<file path="config.mk">
export PLATFORM = asap7
export DESIGN_NAME = a2d_resp
export DESIGN_NICKNAME = d
export VERILOG_FILES = /design/src/rtl/a2d_resp.sv
export SDC_FILE = /design/constraint.sdc
export NUM_CORES = 1
export LEC_CHECK = 0
export BUFFER_PORTS_ARGS = -buffer_cell BUFx4_ASAP7_75t_R
export CAP_MARGIN = 10
export CORE_MARGIN = 2.5
export CORE_UTILIZATION = 59
export CORNER = BC
export DETAILED_ROUTE_END_ITERATION = 10
export PLACE_DENSITY_LB_ADDON = 0.25
export SYNTH_ARGS = -nofsm -noshare
export SYNTH_HDL_FRONTEND = slang
export SYNTH_SLANG_ARGS = --single-unit
export TNS_END_PERCENT = 5
</file>
<file path="constraint.sdc">
# times in ps, capacitances in fF
create_clock -name clk -period 240 [get_ports clk]
set_input_delay 36 -clock clk [delete_from_list [all_inputs] [get_ports clk]]
set_output_delay 36 -clock clk [all_outputs]
set_load 0.5 [all_outputs]
</file>
<file path="src/rtl/a2d_resp.sv">
// SPI responder for the eight-channel A2D link: decodes a 16-bit command
// frame into a channel select and returns that channel's sample in the
// following frame.
module a2d_resp #(
  parameter logic [3:0]       RESP_PAD = 4'h0,
  localparam int unsigned     VAL_W    = 12,
  localparam int unsigned     SEL_W    = 3
) (
  input  logic             clk,
  input  logic             rst,
  input  logic             SS_n,
  input  logic             SCLK,
  input  logic             MOSI,
  output logic             MISO,
  input  logic [VAL_W-1:0] ch_val,
  output logic [SEL_W-1:0] ch_sel,
  output logic             cmd_vld,
  output logic             frm_err
);

  localparam int unsigned FRM_W  = 16;
  localparam int unsigned CNT_W  = 5;
  localparam int unsigned RX_W   = 14;
  localparam int unsigned ARM_W  = 2;

  typedef enum logic [1:0] {
    ST_ARM   = 2'd0,
    ST_IDLE  = 2'd1,
    ST_SHIFT = 2'd2
  } state_t;

  state_t             r_state;
  state_t             w_state_nxt;

  // [0],[1] synchronize; [2] is the previous synced value for edge detection
  logic [2:0]         r_ss_sync;
  logic [2:0]         r_sclk_sync;
  logic [1:0]         r_mosi_sync;
  logic [ARM_W-1:0]   r_arm_cnt;

  // Only bits up to 13 ever reach the channel decode, so the top of the
  // shifter is not kept.
  logic [RX_W-1:0]    r_rx_shft;
  logic [FRM_W-1:0]   r_tx_shft;
  logic [CNT_W-1:0]   r_bit_cnt;
  logic [SEL_W-1:0]   r_ch_sel;
  logic               r_cmd_vld;
  logic               r_frm_err;

  logic               w_ss_fall;
  logic               w_ss_rise;
  logic               w_sclk_rise;
  logic               w_sclk_fall;
  logic               w_load;
  logic               w_rx_shift;
  logic               w_tx_shift;
  logic               w_end_good;
  logic               w_end_bad;

  assign w_ss_fall   = ~r_ss_sync[1]   &  r_ss_sync[2];
  assign w_ss_rise   =  r_ss_sync[1]   & ~r_ss_sync[2];
  assign w_sclk_rise =  r_sclk_sync[1] & ~r_sclk_sync[2];
  assign w_sclk_fall = ~r_sclk_sync[1] &  r_sclk_sync[2];

  // Bring the SPI pins into the clk domain; idle-high reset avoids false edges
  always_ff @(posedge clk) begin
    if (rst) begin
      r_ss_sync   <= 3'b111;
      r_sclk_sync <= 3'b111;
      r_mosi_sync <= 2'b11;
    end else begin
      r_ss_sync   <= {r_ss_sync[1:0], SS_n};
      r_sclk_sync <= {r_sclk_sync[1:0], SCLK};
      r_mosi_sync <= {r_mosi_sync[0], MOSI};
    end
  end

  // Count clocks after reset until the synchronizer holds only real pin values
  always_ff @(posedge clk) begin
    if (rst) begin
      r_arm_cnt <= '0;
    end else if (r_state == ST_ARM && r_arm_cnt != ARM_W'(3)) begin
      r_arm_cnt <= r_arm_cnt + ARM_W'(1);
    end
  end

  // State register
  always_ff @(posedge clk) begin
    if (rst) begin
      r_state <= ST_ARM;
    end else begin
      r_state <= w_state_nxt;
    end
  end

  // Next state and datapath strobes; frame end takes priority over SCLK edges
  always_comb begin
    w_state_nxt = r_state;
    w_load      = 1'b0;
    w_rx_shift  = 1'b0;
    w_tx_shift  = 1'b0;
    w_end_good  = 1'b0;
    w_end_bad   = 1'b0;
    case (r_state)
      ST_ARM: begin
        // Leave only once SS_n is settled high, so a frame in flight is skipped
        if (r_arm_cnt == ARM_W'(3) && r_ss_sync[1] && r_ss_sync[2]) begin
          w_state_nxt = ST_IDLE;
        end
      end
      ST_IDLE: begin
        if (w_ss_fall) begin
          w_load      = 1'b1;
          w_state_nxt = ST_SHIFT;
        end
      end
      ST_SHIFT: begin
        if (w_ss_rise) begin
          if (r_bit_cnt == CNT_W'(FRM_W)) begin
            w_end_good = 1'b1;
          end else begin
            w_end_bad  = 1'b1;
          end
          w_state_nxt = ST_IDLE;
        end else begin
          w_rx_shift = w_sclk_rise;
          // The leading fall of a frame precedes any rise and must not shift
          w_tx_shift = w_sclk_fall && (r_bit_cnt != '0);
        end
      end
      default: begin
        w_state_nxt = ST_ARM;
      end
    endcase
  end

  // Shift registers, bit counter, channel latch and frame-end pulses
  always_ff @(posedge clk) begin
    if (rst) begin
      r_rx_shft <= '0;
      r_tx_shft <= '0;
      r_bit_cnt <= '0;
      r_ch_sel  <= '0;
      r_cmd_vld <= 1'b0;
      r_frm_err <= 1'b0;
    end else begin
      if (w_load) begin
        r_tx_shft <= {RESP_PAD, ch_val};
        r_bit_cnt <= '0;
      end
      if (w_rx_shift) begin
        r_rx_shft <= {r_rx_shft[RX_W-2:0], r_mosi_sync[1]};
        if (r_bit_cnt != CNT_W'(31)) begin
          r_bit_cnt <= r_bit_cnt + CNT_W'(1);
        end
      end
      if (w_tx_shift) begin
        r_tx_shft <= {r_tx_shft[FRM_W-2:0], 1'b0};
      end
      if (w_end_good) begin
        r_ch_sel <= r_rx_shft[13:11];
      end
      r_cmd_vld <= w_end_good;
      r_frm_err <= w_end_bad;
    end
  end

  assign MISO    = (r_state == ST_SHIFT) & r_tx_shft[FRM_W-1];
  assign ch_sel  = r_ch_sel;
  assign cmd_vld = r_cmd_vld;
  assign frm_err = r_frm_err;

endmodule

</file>
# After elaboration in Yosys (flattened, before gate mapping)
# Cells that the tools add are included.
# totals
regBits	52
in_bits	17
out_inout_bits	6
word_cells	63
# classes
add_sub_neg	2
n_eq_ne	9
n_mux	19
bitwise	11
reduce_logical	10
# op_table
cell	n
$mux W16	2
$mux W5	3
$mux W1	10
$mux W2	3
$ne A2 B2 Y1 const B	3
$not A1 Y1	6
$pmux W2 S3	1
$add A5 B1 Y5 const B	1
$and A1 B1 Y1	5
$eq A5 B5 Y1 const B	1
$ne A5 B5 Y1 const B	1
$reduce_bool A5 Y1	1
$eq A2 B2 Y1 const B	2
$logic_and A1 B1 Y1	4
$reduce_and A3 Y1	1
$reduce_or A3 Y1	1
$add A2 B1 Y2 const B	1
$eq A2 B1 Y1 const B	1
$logic_not A2 Y1	1
$ne A2 B1 Y1 const B	1
$reduce_bool A2 Y1	1
$reduce_or A2 Y1	1

# Depth between registers and ports, before layout
# Gate-level depths: netlist (run 1).
# depth
depth_word	7
mapped_depth	8
mapped_depth_nobuf	5

# Worst setup path after synthesis (run 1)
# No wires, ideal clock.
# synth_timing
kind	register -> register
startpoint	reg r_state[0]
endpoint	reg r_rx_shft[4]
setup_ps	15.2
arrival_time_ps	165.4
t_required_ps	224.8
slack_ps	59.4
path_stages_with_launch	8
n_path_buf	2
period_less_slack_ps	180.6
cell_sequence	DFFHQNx1 > INVx1 > AO211x2 > OR3x1 > BUFx6f > BUFx6f > NAND2x1 > OA211x2
# synth_via
elab_chain_len	2
# synth_lines
item	line_no	text
from (decl)	32	state_t r_state;
from (signal assigned)	92	r_state <= w_state_nxt;
$eq A2 B2 Y1	104	case (r_state)
$mux W1	104	
to (signal assigned)	152	r_rx_shft <= {r_rx_shft[RX_W-2:0], r_mosi_sync[1]};
to (decl)	43	logic [RX_W-1:0] r_rx_shft;
# No other way between the ends.
# A chain may end at the register's enable or synchronous reset.

# Worst setup path in the final report (run 1)
# Ends and elaborated chain as after synthesis.

==> results of run 1 <==
-- cell families (layout without fill, tap and decap cells) --
logic type | Yosys count | count (layout) | share of synthesized area [%]
AO/OA/AOI/OAI | 64 | 64 | 23.28
buffers and inverters | 55 | 71 | 11.48
flip-flops | 52 | 52 | 45.41
AND/OR/NAND/NOR | 70 | 70 | 19.83
-- through the flow --
stage | hold slack, ps | worst slack, ps | instance area, µm²
floorplan | 30.38 | 59.35 | 33.39
global placement | 30.49 | 34.29 | 35.68
detailed placement | 30.84 | 31.15 | 35.68
CTS | 10.34 | 34.82 | 36.11
global route | 8.301 | 27.90 | 36.11
finish | 10.79 | 33.79 | 36.11
-- worst max path at each step --
stage                                  startpoint                         to
final                     r_state[0]$_SDFFE_PP0P_  r_rx_shft[4]$_SDFFE_PP0P_
after global routing      r_state[0]$_SDFFE_PP0P_  r_rx_shft[8]$_SDFFE_PP0P_
after CTS                 r_state[0]$_SDFFE_PP0P_    r_bit_cnt[2]$_SDFF_PP0_
after detailed placement                      rst  r_rx_shft[5]$_SDFFE_PP0P_
after global placement                        rst  r_rx_shft[2]$_SDFFE_PP0P_
after floorplan           r_state[0]$_SDFFE_PP0P_  r_rx_shft[4]$_SDFFE_PP0P_
-- metal layers --
metal  GRT usage [%]  up-vias  routed length, µm
M7                 0        -                  0
M1                 -      856                  -
M4             2.022       13                 45
M3             6.776       64                212
M6                 0        0                  0
M2             8.828     1095                202
M5             1.589        0                 22
-- placed cells by master (no fill, tap or decap), drive strengths merged, types with 4 or more instances in the layout --
cell	n
DFFHQN	52
INV	39
BUF	32
NAND2	23
OA211	21
OR3	19
AOI21	18
AOI22	11
OR2	6
AO21	6
OR5	5
AND3	4
OR4	4
-- power by group through the flow --
stage                     sequential (mW)  clock (mW)  combinational (mW)
final                               0.335       0.130              0.0314
after global routing                0.335       0.141              0.0326
after CTS                           0.335       0.132              0.0315
after detailed placement            0.347           0              0.0315
after global placement              0.347           0              0.0313
after floorplan                     0.347           0              0.0206
-- state kept, by name, indices dropped and copies added (netlist names) --
register / flops
r_tx_shft: 16
r_rx_shft: 14
r_bit_cnt: 5
ch_sel: 3
r_sclk_sync: 3
r_ss_sync: 3
r_arm_cnt: 2
r_mosi_sync: 2
r_state: 2
cmd_vld: 1
frm_err: 1
-- area by class of cell --
| type | count | area [µm²] |
|---|---|---|
| timing repair buffer | 27 | 2.858 |
| clock buffer | 5 | 0.3645 |
| fill | 289 | 18.21 |
| tap | 54 | 1.575 |
| multi-input combinational | 134 | 14.39 |
| sequential | 52 | 15.16 |
| inverter | 38 | 1.691 |
| clock inverter | 1 | 0.07290 |
-- worst max-delay path: stages, from the launching register on --
cell	delay (ps)
DFFHQNx1	55
INVx1	17
AO211x2	25
OR3x1	38
BUFx3	28
NAND2x1	10
OA211x2	20
==> impl_metrics.csv, run 1 <==
group,metric,value,unit
run_status,status,"completed",
cts,clkTransAtPathRegs,33,ps
global_routing,gr-total-overflow,0,
sta,fmax,4849,MHz
floorplan,rows,27,
power,p_clk_share,26.1,%
setup_path,critPathArrivalTime,239,ps
synth,syn_avg_cell_area,0.1385,µm²
layout,num_antenna_cells,0,
power,internal-power,377.1,µW
synth,yosysMostFrequentCell,"DFFHQNx1",
global_routing,grt_pass1_vias,1849,
synth,synth_area,33.39,µm²
setup_path,critPathLaunchType,"flip-flop",
floorplan,die_y,12.52,µm
synth,post-synth-top-area-cell,"DFFHQNx1",
global_routing,grt_max_degree,29,
route,ant_nets,0,
synth,ys_types,29,
cts,numCtsBuffers,5,
route,first_pass_iters,4,
floorplan,die-area,156.8,µm²
cts,postCtsSetupRepairBufs,0,
route,wl,483,µm
setup_path,worstRegToRegCells,6,
floorplan,chipWidth,12.52,µm
synth,postSynthNetCount,258,
setup_path,worst-setup-path-type,"flip-flop to flip-flop",
synth,synth_area_leaders,"DFFHQNx1 45%, OA211x2 7.3%, AOI21x1 6.3%",
cts,cts_tree,"done",
power,switching_share,23.89,%
place,placed_cells,305,
place,port_buffers,22,
global_routing,grt_pass1_wl,809,µm
power,power,495.5,µW
power,power_density,13720,nW/µm²
sta,fin_tns_setup,0,ps
cts,htreeDepth,2,
setup_path,cp_max_fo,10,
sta,rsz0062_at_grt,"no",
route,viasPerCell,6.521,
power,peakVddDrop,0.003212,V
layout,area_growth,8.167,%
global_routing,grt.total_usage,3.907,%
synth,ys_seq_elements,52,
power,combPwrFrac,6.3,%
worst_hold_path,worstHoldPathType,"primary input to flip-flop",
cts,cts_max_path_buffers,2,
setup_path,end_kind,"flip-flop",
synth,yosys-top-cells-count,"52 x DFFHQNx1, 36 x INVx1, 23 x NAND2x1",
job,max_cap_viol_count,0,
layout,final_nets,275,
cts,clockRootBuffer,"BUFx2",
synth,ys.flop_type,"DFFHQNx1",
setup_path,rrSetupSlack,34,ps
sta,slew_viol_final,0,
setup_path,timing.rr.end,"r_rx_shft[4]$_SDFFE_PP0P_",
power,seq_power_share,67.5,%
power,p_switching,118.4,µW
route,post_drt_wl_per_cell,1.553,µm
layout,stdcell_count,311,
synth,synth.top_cell.area_share,45.41,%
worst_hold_path,min_to,"r_sclk_sync[0]$_SDFF_PP1_",
worst_hold_path,holdPathStages,2,
synth,yosysWarnings,1,
route,drt_iter0_markers,82,
floorplan,coreArea,54.33,µm²
sta,period_needed,206.2,ps
place,gp_congestion,0.5570,
place,post-dp-hpwl,345.2,µm
route,drc,0,
sta,finalHoldViolCount,0,
layout,drive_gt1_share,26.46,%
sta,worstMarginPinSlew,132.6,ps
cts,clk_latency,41,ps
synth,yosysSeqAreaShare,45.41,%
route,vias,2028,
cts,cts.repair.resized,0,
sta,fin_crit_sh,85.92,%
floorplan,io_pins,23,
synth,synth_cells,241,
sta,skew,3.685,ps
floorplan,start_util,61.46,%
power,power.leakage,23.08,nW
worst_hold_path,worstHoldStart,"SCLK",
sta,finalSetupViolCount,0,
setup_path,reg2reg_from,"r_state[0]$_SDFFE_PP0P_",
cts,hold_buffers,0,
cts,clock_sinks,52,
setup_path,cp.required,273,ps
synth,async_reset_ff_share,0,%
sta,slew_headroom,58.57,%
layout,utilization,66.48,%
Power figures use the tool's default switching activity.
==> run 2, diff against run 1 <==
Settings changed: REMOVE_ABC_BUFFERS set to 1.
Clock period 240 ps to 221 ps, I/O delays scaled along.
==> run 2 against run 1 <==
Against the previous run:
- total power is 14% higher
- non-clock buffer count is 6 higher
- critical path depth stayed put
- clock power is 29% higher
- critical path type unchanged
- via count is 0.39% lower
- first-iteration DRC count is 16% lower
- clock skew is 0.43 ps higher
==> impl_metrics.csv, run 2 (synthesis gave the netlist of run 1 again) <==
group,metric,value,unit
sta,worstMarginPinSlew,76.22,ps
floorplan,rows,27,
sta,slew_viol_final,0,
layout,num_antenna_cells,0,
place,post-dp-hpwl,351.1,µm
run_status,status,"completed",
setup_path,worstRegToRegCells,6,
setup_path,end_kind,"flip-flop",
setup_path,critPathLaunchType,"flip-flop",
sta,fmax,5092,MHz
setup_path,critPathArrivalTime,226,ps
global_routing,grt_max_degree,25,
setup_path,critPathCapture,"r_tx_shft[6]$_SDFFE_PP0P_",
route,drt_iter0_markers,69,
sta,fin_tns_setup,0,ps
cts,cts.repair.resized,0,
cts,clk_latency,42,ps
layout,utilization,67.87,%
layout,n_fill_cell,299,
job,max_cap_viol_count,0,
sta,finalHoldViolCount,0,
setup_path,reg2reg_from,"r_state[1]$_SDFFE_PP0P_",
cts,postCtsSetupRepairBufs,0,
worst_hold_path,worstHoldPathType,"primary input to flip-flop",
setup_path,timing.rr.end,"r_tx_shft[6]$_SDFFE_PP0P_",
route,wl,478,µm
sta,skew,4.115,ps
sta,rsz0062_at_grt,"no",
sta,period_needed,196.4,ps
floorplan,start_util,61.46,%
route,vias,2020,
global_routing,grt_pass1_vias,1939,
floorplan,chipWidth,12.52,µm
global_routing,gr-total-overflow,0,
route,post_drt_wl_per_cell,1.498,µm
layout,final_cell_mix,"52 x DFFHQNx1, 36 x INVx1, 23 x NAND2x1",
setup_path,startpoint,"r_state[1]$_SDFFE_PP0P_",
layout,final_common_cell,"DFFHQNx1",
power,peakVddDrop,0.003804,V
setup_path,cp.required,251,ps
cts,htreeDepth,2,
layout,drive_gt1_share,28.68,%
layout,largest_reg_flops,16,
route,viasPerCell,6.332,
cts,cts_max_path_buffers,2,
setup_path,worst-setup-path-type,"flip-flop to flip-flop",
layout,regMostFlops,"r_tx_shft",
cts,hold_buffers,0,
layout,area_growth,10.44,%
place,port_buffers,22,
layout,final_area,36.87,µm²
cts,numCtsBuffers,5,
floorplan,coreArea,54.33,µm²
sta,finalSetupViolCount,0,
global_routing,grt.total_usage,4.004,%
route,drc,0,
cts,clkTransAtPathRegs,33,ps
power,power,565.9,µW
place,dpl-instance-area,36.20,µm²
cts,cts_tree,"done",
cts,clockRootBuffer,"BUFx2",
route,ant_nets,0,
global_routing,grt_pass1_wl,835,µm
sta,slew_headroom,76.18,%
layout,final_nets,281,
layout,reg_top3,"r_tx_shft (16), r_rx_shft (14), r_bit_cnt (5)",
setup_path,rrSetupSlack,25,ps
route,first_pass_iters,4,
place,gp_congestion,0.5345,
power,power_density,15350,nW/µm²
floorplan,die-area,156.8,µm²
power,power.leakage,23.98,nW
floorplan,io_pins,23,
sta,fin_crit_sh,88.86,%
floorplan,die_y,12.52,µm
cts,clock_sinks,52,
setup_path,cp_max_fo,11,
-- run 2: changes by cell type in the layout (fill, tap and decap cells not counted), sizes merged --
cell	change
BUF	+8
-- run 2: through the flow --
stage | hold slack (ps) | std cells | worst slack (ps)
after floorplan | 27.88 | 224 | 1.508
after global placement | 30.48 | 311 | 33.50
after detailed placement | 30.88 | 311 | 29.32
after CTS | 6.648 | 319 | 26.02
after global routing | 3.497 | 319 | 20.10
final | 7.351 | 319 | 24.61
-- run 2: layer usage --
layer	share of wire [%]	wire, µm	vias to the layer above	track usage [%]
M4	10	48	14	2.178
M5	5.6	27	0	1.880
M7	0	0	-	0
M1	-	-	870	-
M3	42	199	59	6.598
M6	0	0	0	0
M2	42	202	1077	9.128
-- run 2: worst max-delay path, cell delays in order, from the launching register on --
cell and delay, ps:
DFFHQNx1 56, INVx2 12, OA211x2 31, AND4x2 27
BUFx6f 22, OR3x1 23, AOI21x1 9
-- run 2: worst min-delay path by stage --
stage	startpoint	endpoint	slack, ps	depth (start not counted)
final	SCLK	r_sclk_sync[0]$_SDFF_PP1_	7	2
after global routing	SCLK	r_sclk_sync[0]$_SDFF_PP1_	3	2
after CTS	MOSI	r_mosi_sync[0]$_SDFF_PP1_	7	2
after detailed placement	r_mosi_sync[0]$_SDFF_PP1_	r_mosi_sync[1]$_SDFF_PP1_	31	1
after global placement	r_sclk_sync[0]$_SDFF_PP1_	r_sclk_sync[1]$_SDFF_PP1_	30	1
after floorplan	rst	r_bit_cnt[4]$_SDFF_PP0_	28	1
-- run 2: area by class of cell --
class / instances / area [µm²] / share of cell area [%]
inverter: 38 / 1.691 / 4.587
clock buffer: 7 / 0.5978 / 1.621
timing repair buffer: 33 / 3.383 / 9.174
clock inverter: 1 / 0.07290 / 0.1977
sequential: 52 / 15.16 / 41.12
tap: 54 / 1.575 / 4.270
multi-input combinational: 134 / 14.39 / 39.03
-- run 2: report_power, final --
group	internal (mW)	total, mW	switching [mW]
Combinational	0.0178	0.0343	0.0165
Sequential	0.359	0.364	0.00516
Clock	0.0554	0.168	0.112
Total	0.432	0.566	0.134
==> run 3, diff against run 2 <==
Settings changed: GPL_TIMING_DRIVEN set to 0.
==> run 3 against run 2 <==
Against the previous run:
- die area unchanged
- clock power about the same
- via count increased by 0.45%
- clock-buffer cell count unchanged
- core utilization decreased by 2.0 points
- sequential cell count unchanged
- highest routed layer unchanged
- non-clock buffer count decreased by 11
- global-route usage decreased by 0.077 points
- worst setup slack got worse by 10 ps
==> impl_metrics.csv, run 3 (synthesis gave the netlist of run 1 again) <==
group,metric,value,unit
layout,regMostFlops,"r_tx_shft",
cts,cts_max_path_buffers,2,
global_routing,gr-total-overflow,0,
sta,slew_viol_final,0,
floorplan,start_util,61.46,%
cts,clockRootBuffer,"BUFx2",
place,placed_cells,300,
power,power_density,15770,nW/µm²
layout,reg_top3,"r_tx_shft (16), r_rx_shft (14), r_bit_cnt (5)",
sta,fin_crit_sh,93.42,%
layout,area_growth,7.162,%
layout,largest_reg_flops,16,
layout,drive_gt1_share,26.77,%
worst_hold_path,worstHoldPathType,"primary input to flip-flop",
setup_path,cp_max_fo,27,
cts,cts_tree,"done",
run_status,status,"completed",
setup_path,critPathArrivalTime,236,ps
floorplan,die-area,156.8,µm²
global_routing,grt_pass1_vias,1881,
cts,htreeDepth,2,
sta,period_needed,206.5,ps
route,dr_wl_m3,213,µm
route,wl,482,µm
setup_path,critPathLaunchType,"flip-flop",
floorplan,chipWidth,12.52,µm
power,power,564.1,µW
setup_path,rrSetupSlack,15,ps
sta,holdWs,5.891,ps
power,power.leakage,22.48,nW
job,max_cap_viol_count,0,
sta,fmax,4844,MHz
global_routing,grt.total_usage,3.927,%
route,drt-m2-wl,192,µm
cts,hold_buffers,0,
place,post-dp-hpwl,326.5,µm
global_routing,grt_pass1_wl,803,µm
setup_path,cp.required,251,ps
cts,clkTransAtPathRegs,34,ps
global_routing,grt_max_degree,34,
sta,rsz0062_at_grt,"no",
place,gp_congestion,0.5366,
route,drt_iter0_markers,63,
floorplan,die_y,12.52,µm
route,drc,0,
route,viasPerCell,6.588,
layout,final_common_cell,"DFFHQNx1",
route,vias,2029,
setup_path,worst-setup-path-type,"flip-flop to flip-flop",
floorplan,coreArea,54.33,µm²
sta,skew,4.611,ps
sta,worstMarginPinSlew,132.9,ps
layout,num_antenna_cells,0,
route,ant_nets,0,
sta,finalHoldViolCount,0,
cts,clk_latency,43,ps
cts,numCtsBuffers,5,
layout,final_nets,270,
layout,utilization,65.86,%
route,post_drt_wl_per_cell,1.565,µm
route,first_pass_iters,2,
route,wl_m4,51,µm
power,peakVddDrop,0.003145,V
layout,final_cell_mix,"52 x DFFHQNx1, 36 x INVx1, 23 x NAND2x1",
setup_path,end_kind,"flip-flop",
floorplan,io_pins,23,
sta,slew_headroom,58.47,%
floorplan,rows,27,
cts,clock_sinks,52,
sta,finalSetupViolCount,0,
place,port_buffers,22,
sta,fin_tns_setup,0,ps
layout,stdcell_count,308,
run 3: changes by cell type in the layout (fill, tap and decap cells not counted), sizes merged:
| cell | change |
|---|---|
| BUF | -11 |
run 3: layer usage:
metal	track usage, %	part of all wire [%]	vias up
M2	8.167	40	1079
M1	-	-	848
M6	0	0	0
M3	6.874	44	84
M4	2.333	11	18
M7	0	0	-
M5	2.012	5.0	0
run 3: through the flow:
step           setup WS [ps]  instance area, µm²
5_1_grt                6.661               35.78
3_3_place_gp          -19.28               35.06
4_1_cts                4.682               35.75
2_1_floorplan          1.508               31.24
3_5_place_dp          -22.68               35.06
6_report               14.55               35.78
run 3: worst paths after layout:
| path | start | to | cells after the start |
|---|---|---|---|
| hold / removal | SCLK | r_sclk_sync[0]$_SDFF_PP1_ | 2 |
| hold reg to reg | r_sclk_sync[0]$_SDFF_PP1_ | r_sclk_sync[1]$_SDFF_PP1_ | 1 |
| setup / recovery | r_bit_cnt[3]$_SDFF_PP0_ | r_tx_shft[11]$_SDFFE_PP0P_ | 5 |
| setup reg to reg | r_bit_cnt[3]$_SDFF_PP0_ | r_tx_shft[11]$_SDFFE_PP0P_ | 5 |
run 3: critical path, stage by stage (launching register included):
cell and delay, ps:
DFFHQNx1 55, AND5x2 34, INVx2 6, AND4x2 65, AOI22x1 19, AOI21x1 11
run 3: repair_timing:
action / in CTS / in global routing
resized for setup: 1 / 2
setup buffers: 0 / 0
setup endpoints to repair: 22 / 2
gates cloned: 0 / 0
run 3: layout make-up:
cell class | count | area, µm²
clock inverters | 1 | 0.07290
clock buffers | 7 | 0.5978
well taps | 54 | 1.575
repair buffers | 22 | 2.245
flip-flops and latches | 52 | 15.16
multi-input cells | 134 | 14.43
fillers | 284 | 18.55
inverters | 38 | 1.691
run 3: report_power, final:
part	internal, mW	total (mW)	switching [mW]
sequential	0.359	0.364	0.00520
clock	0.0553	0.167	0.112
combinational	0.0168	0.0332	0.0164
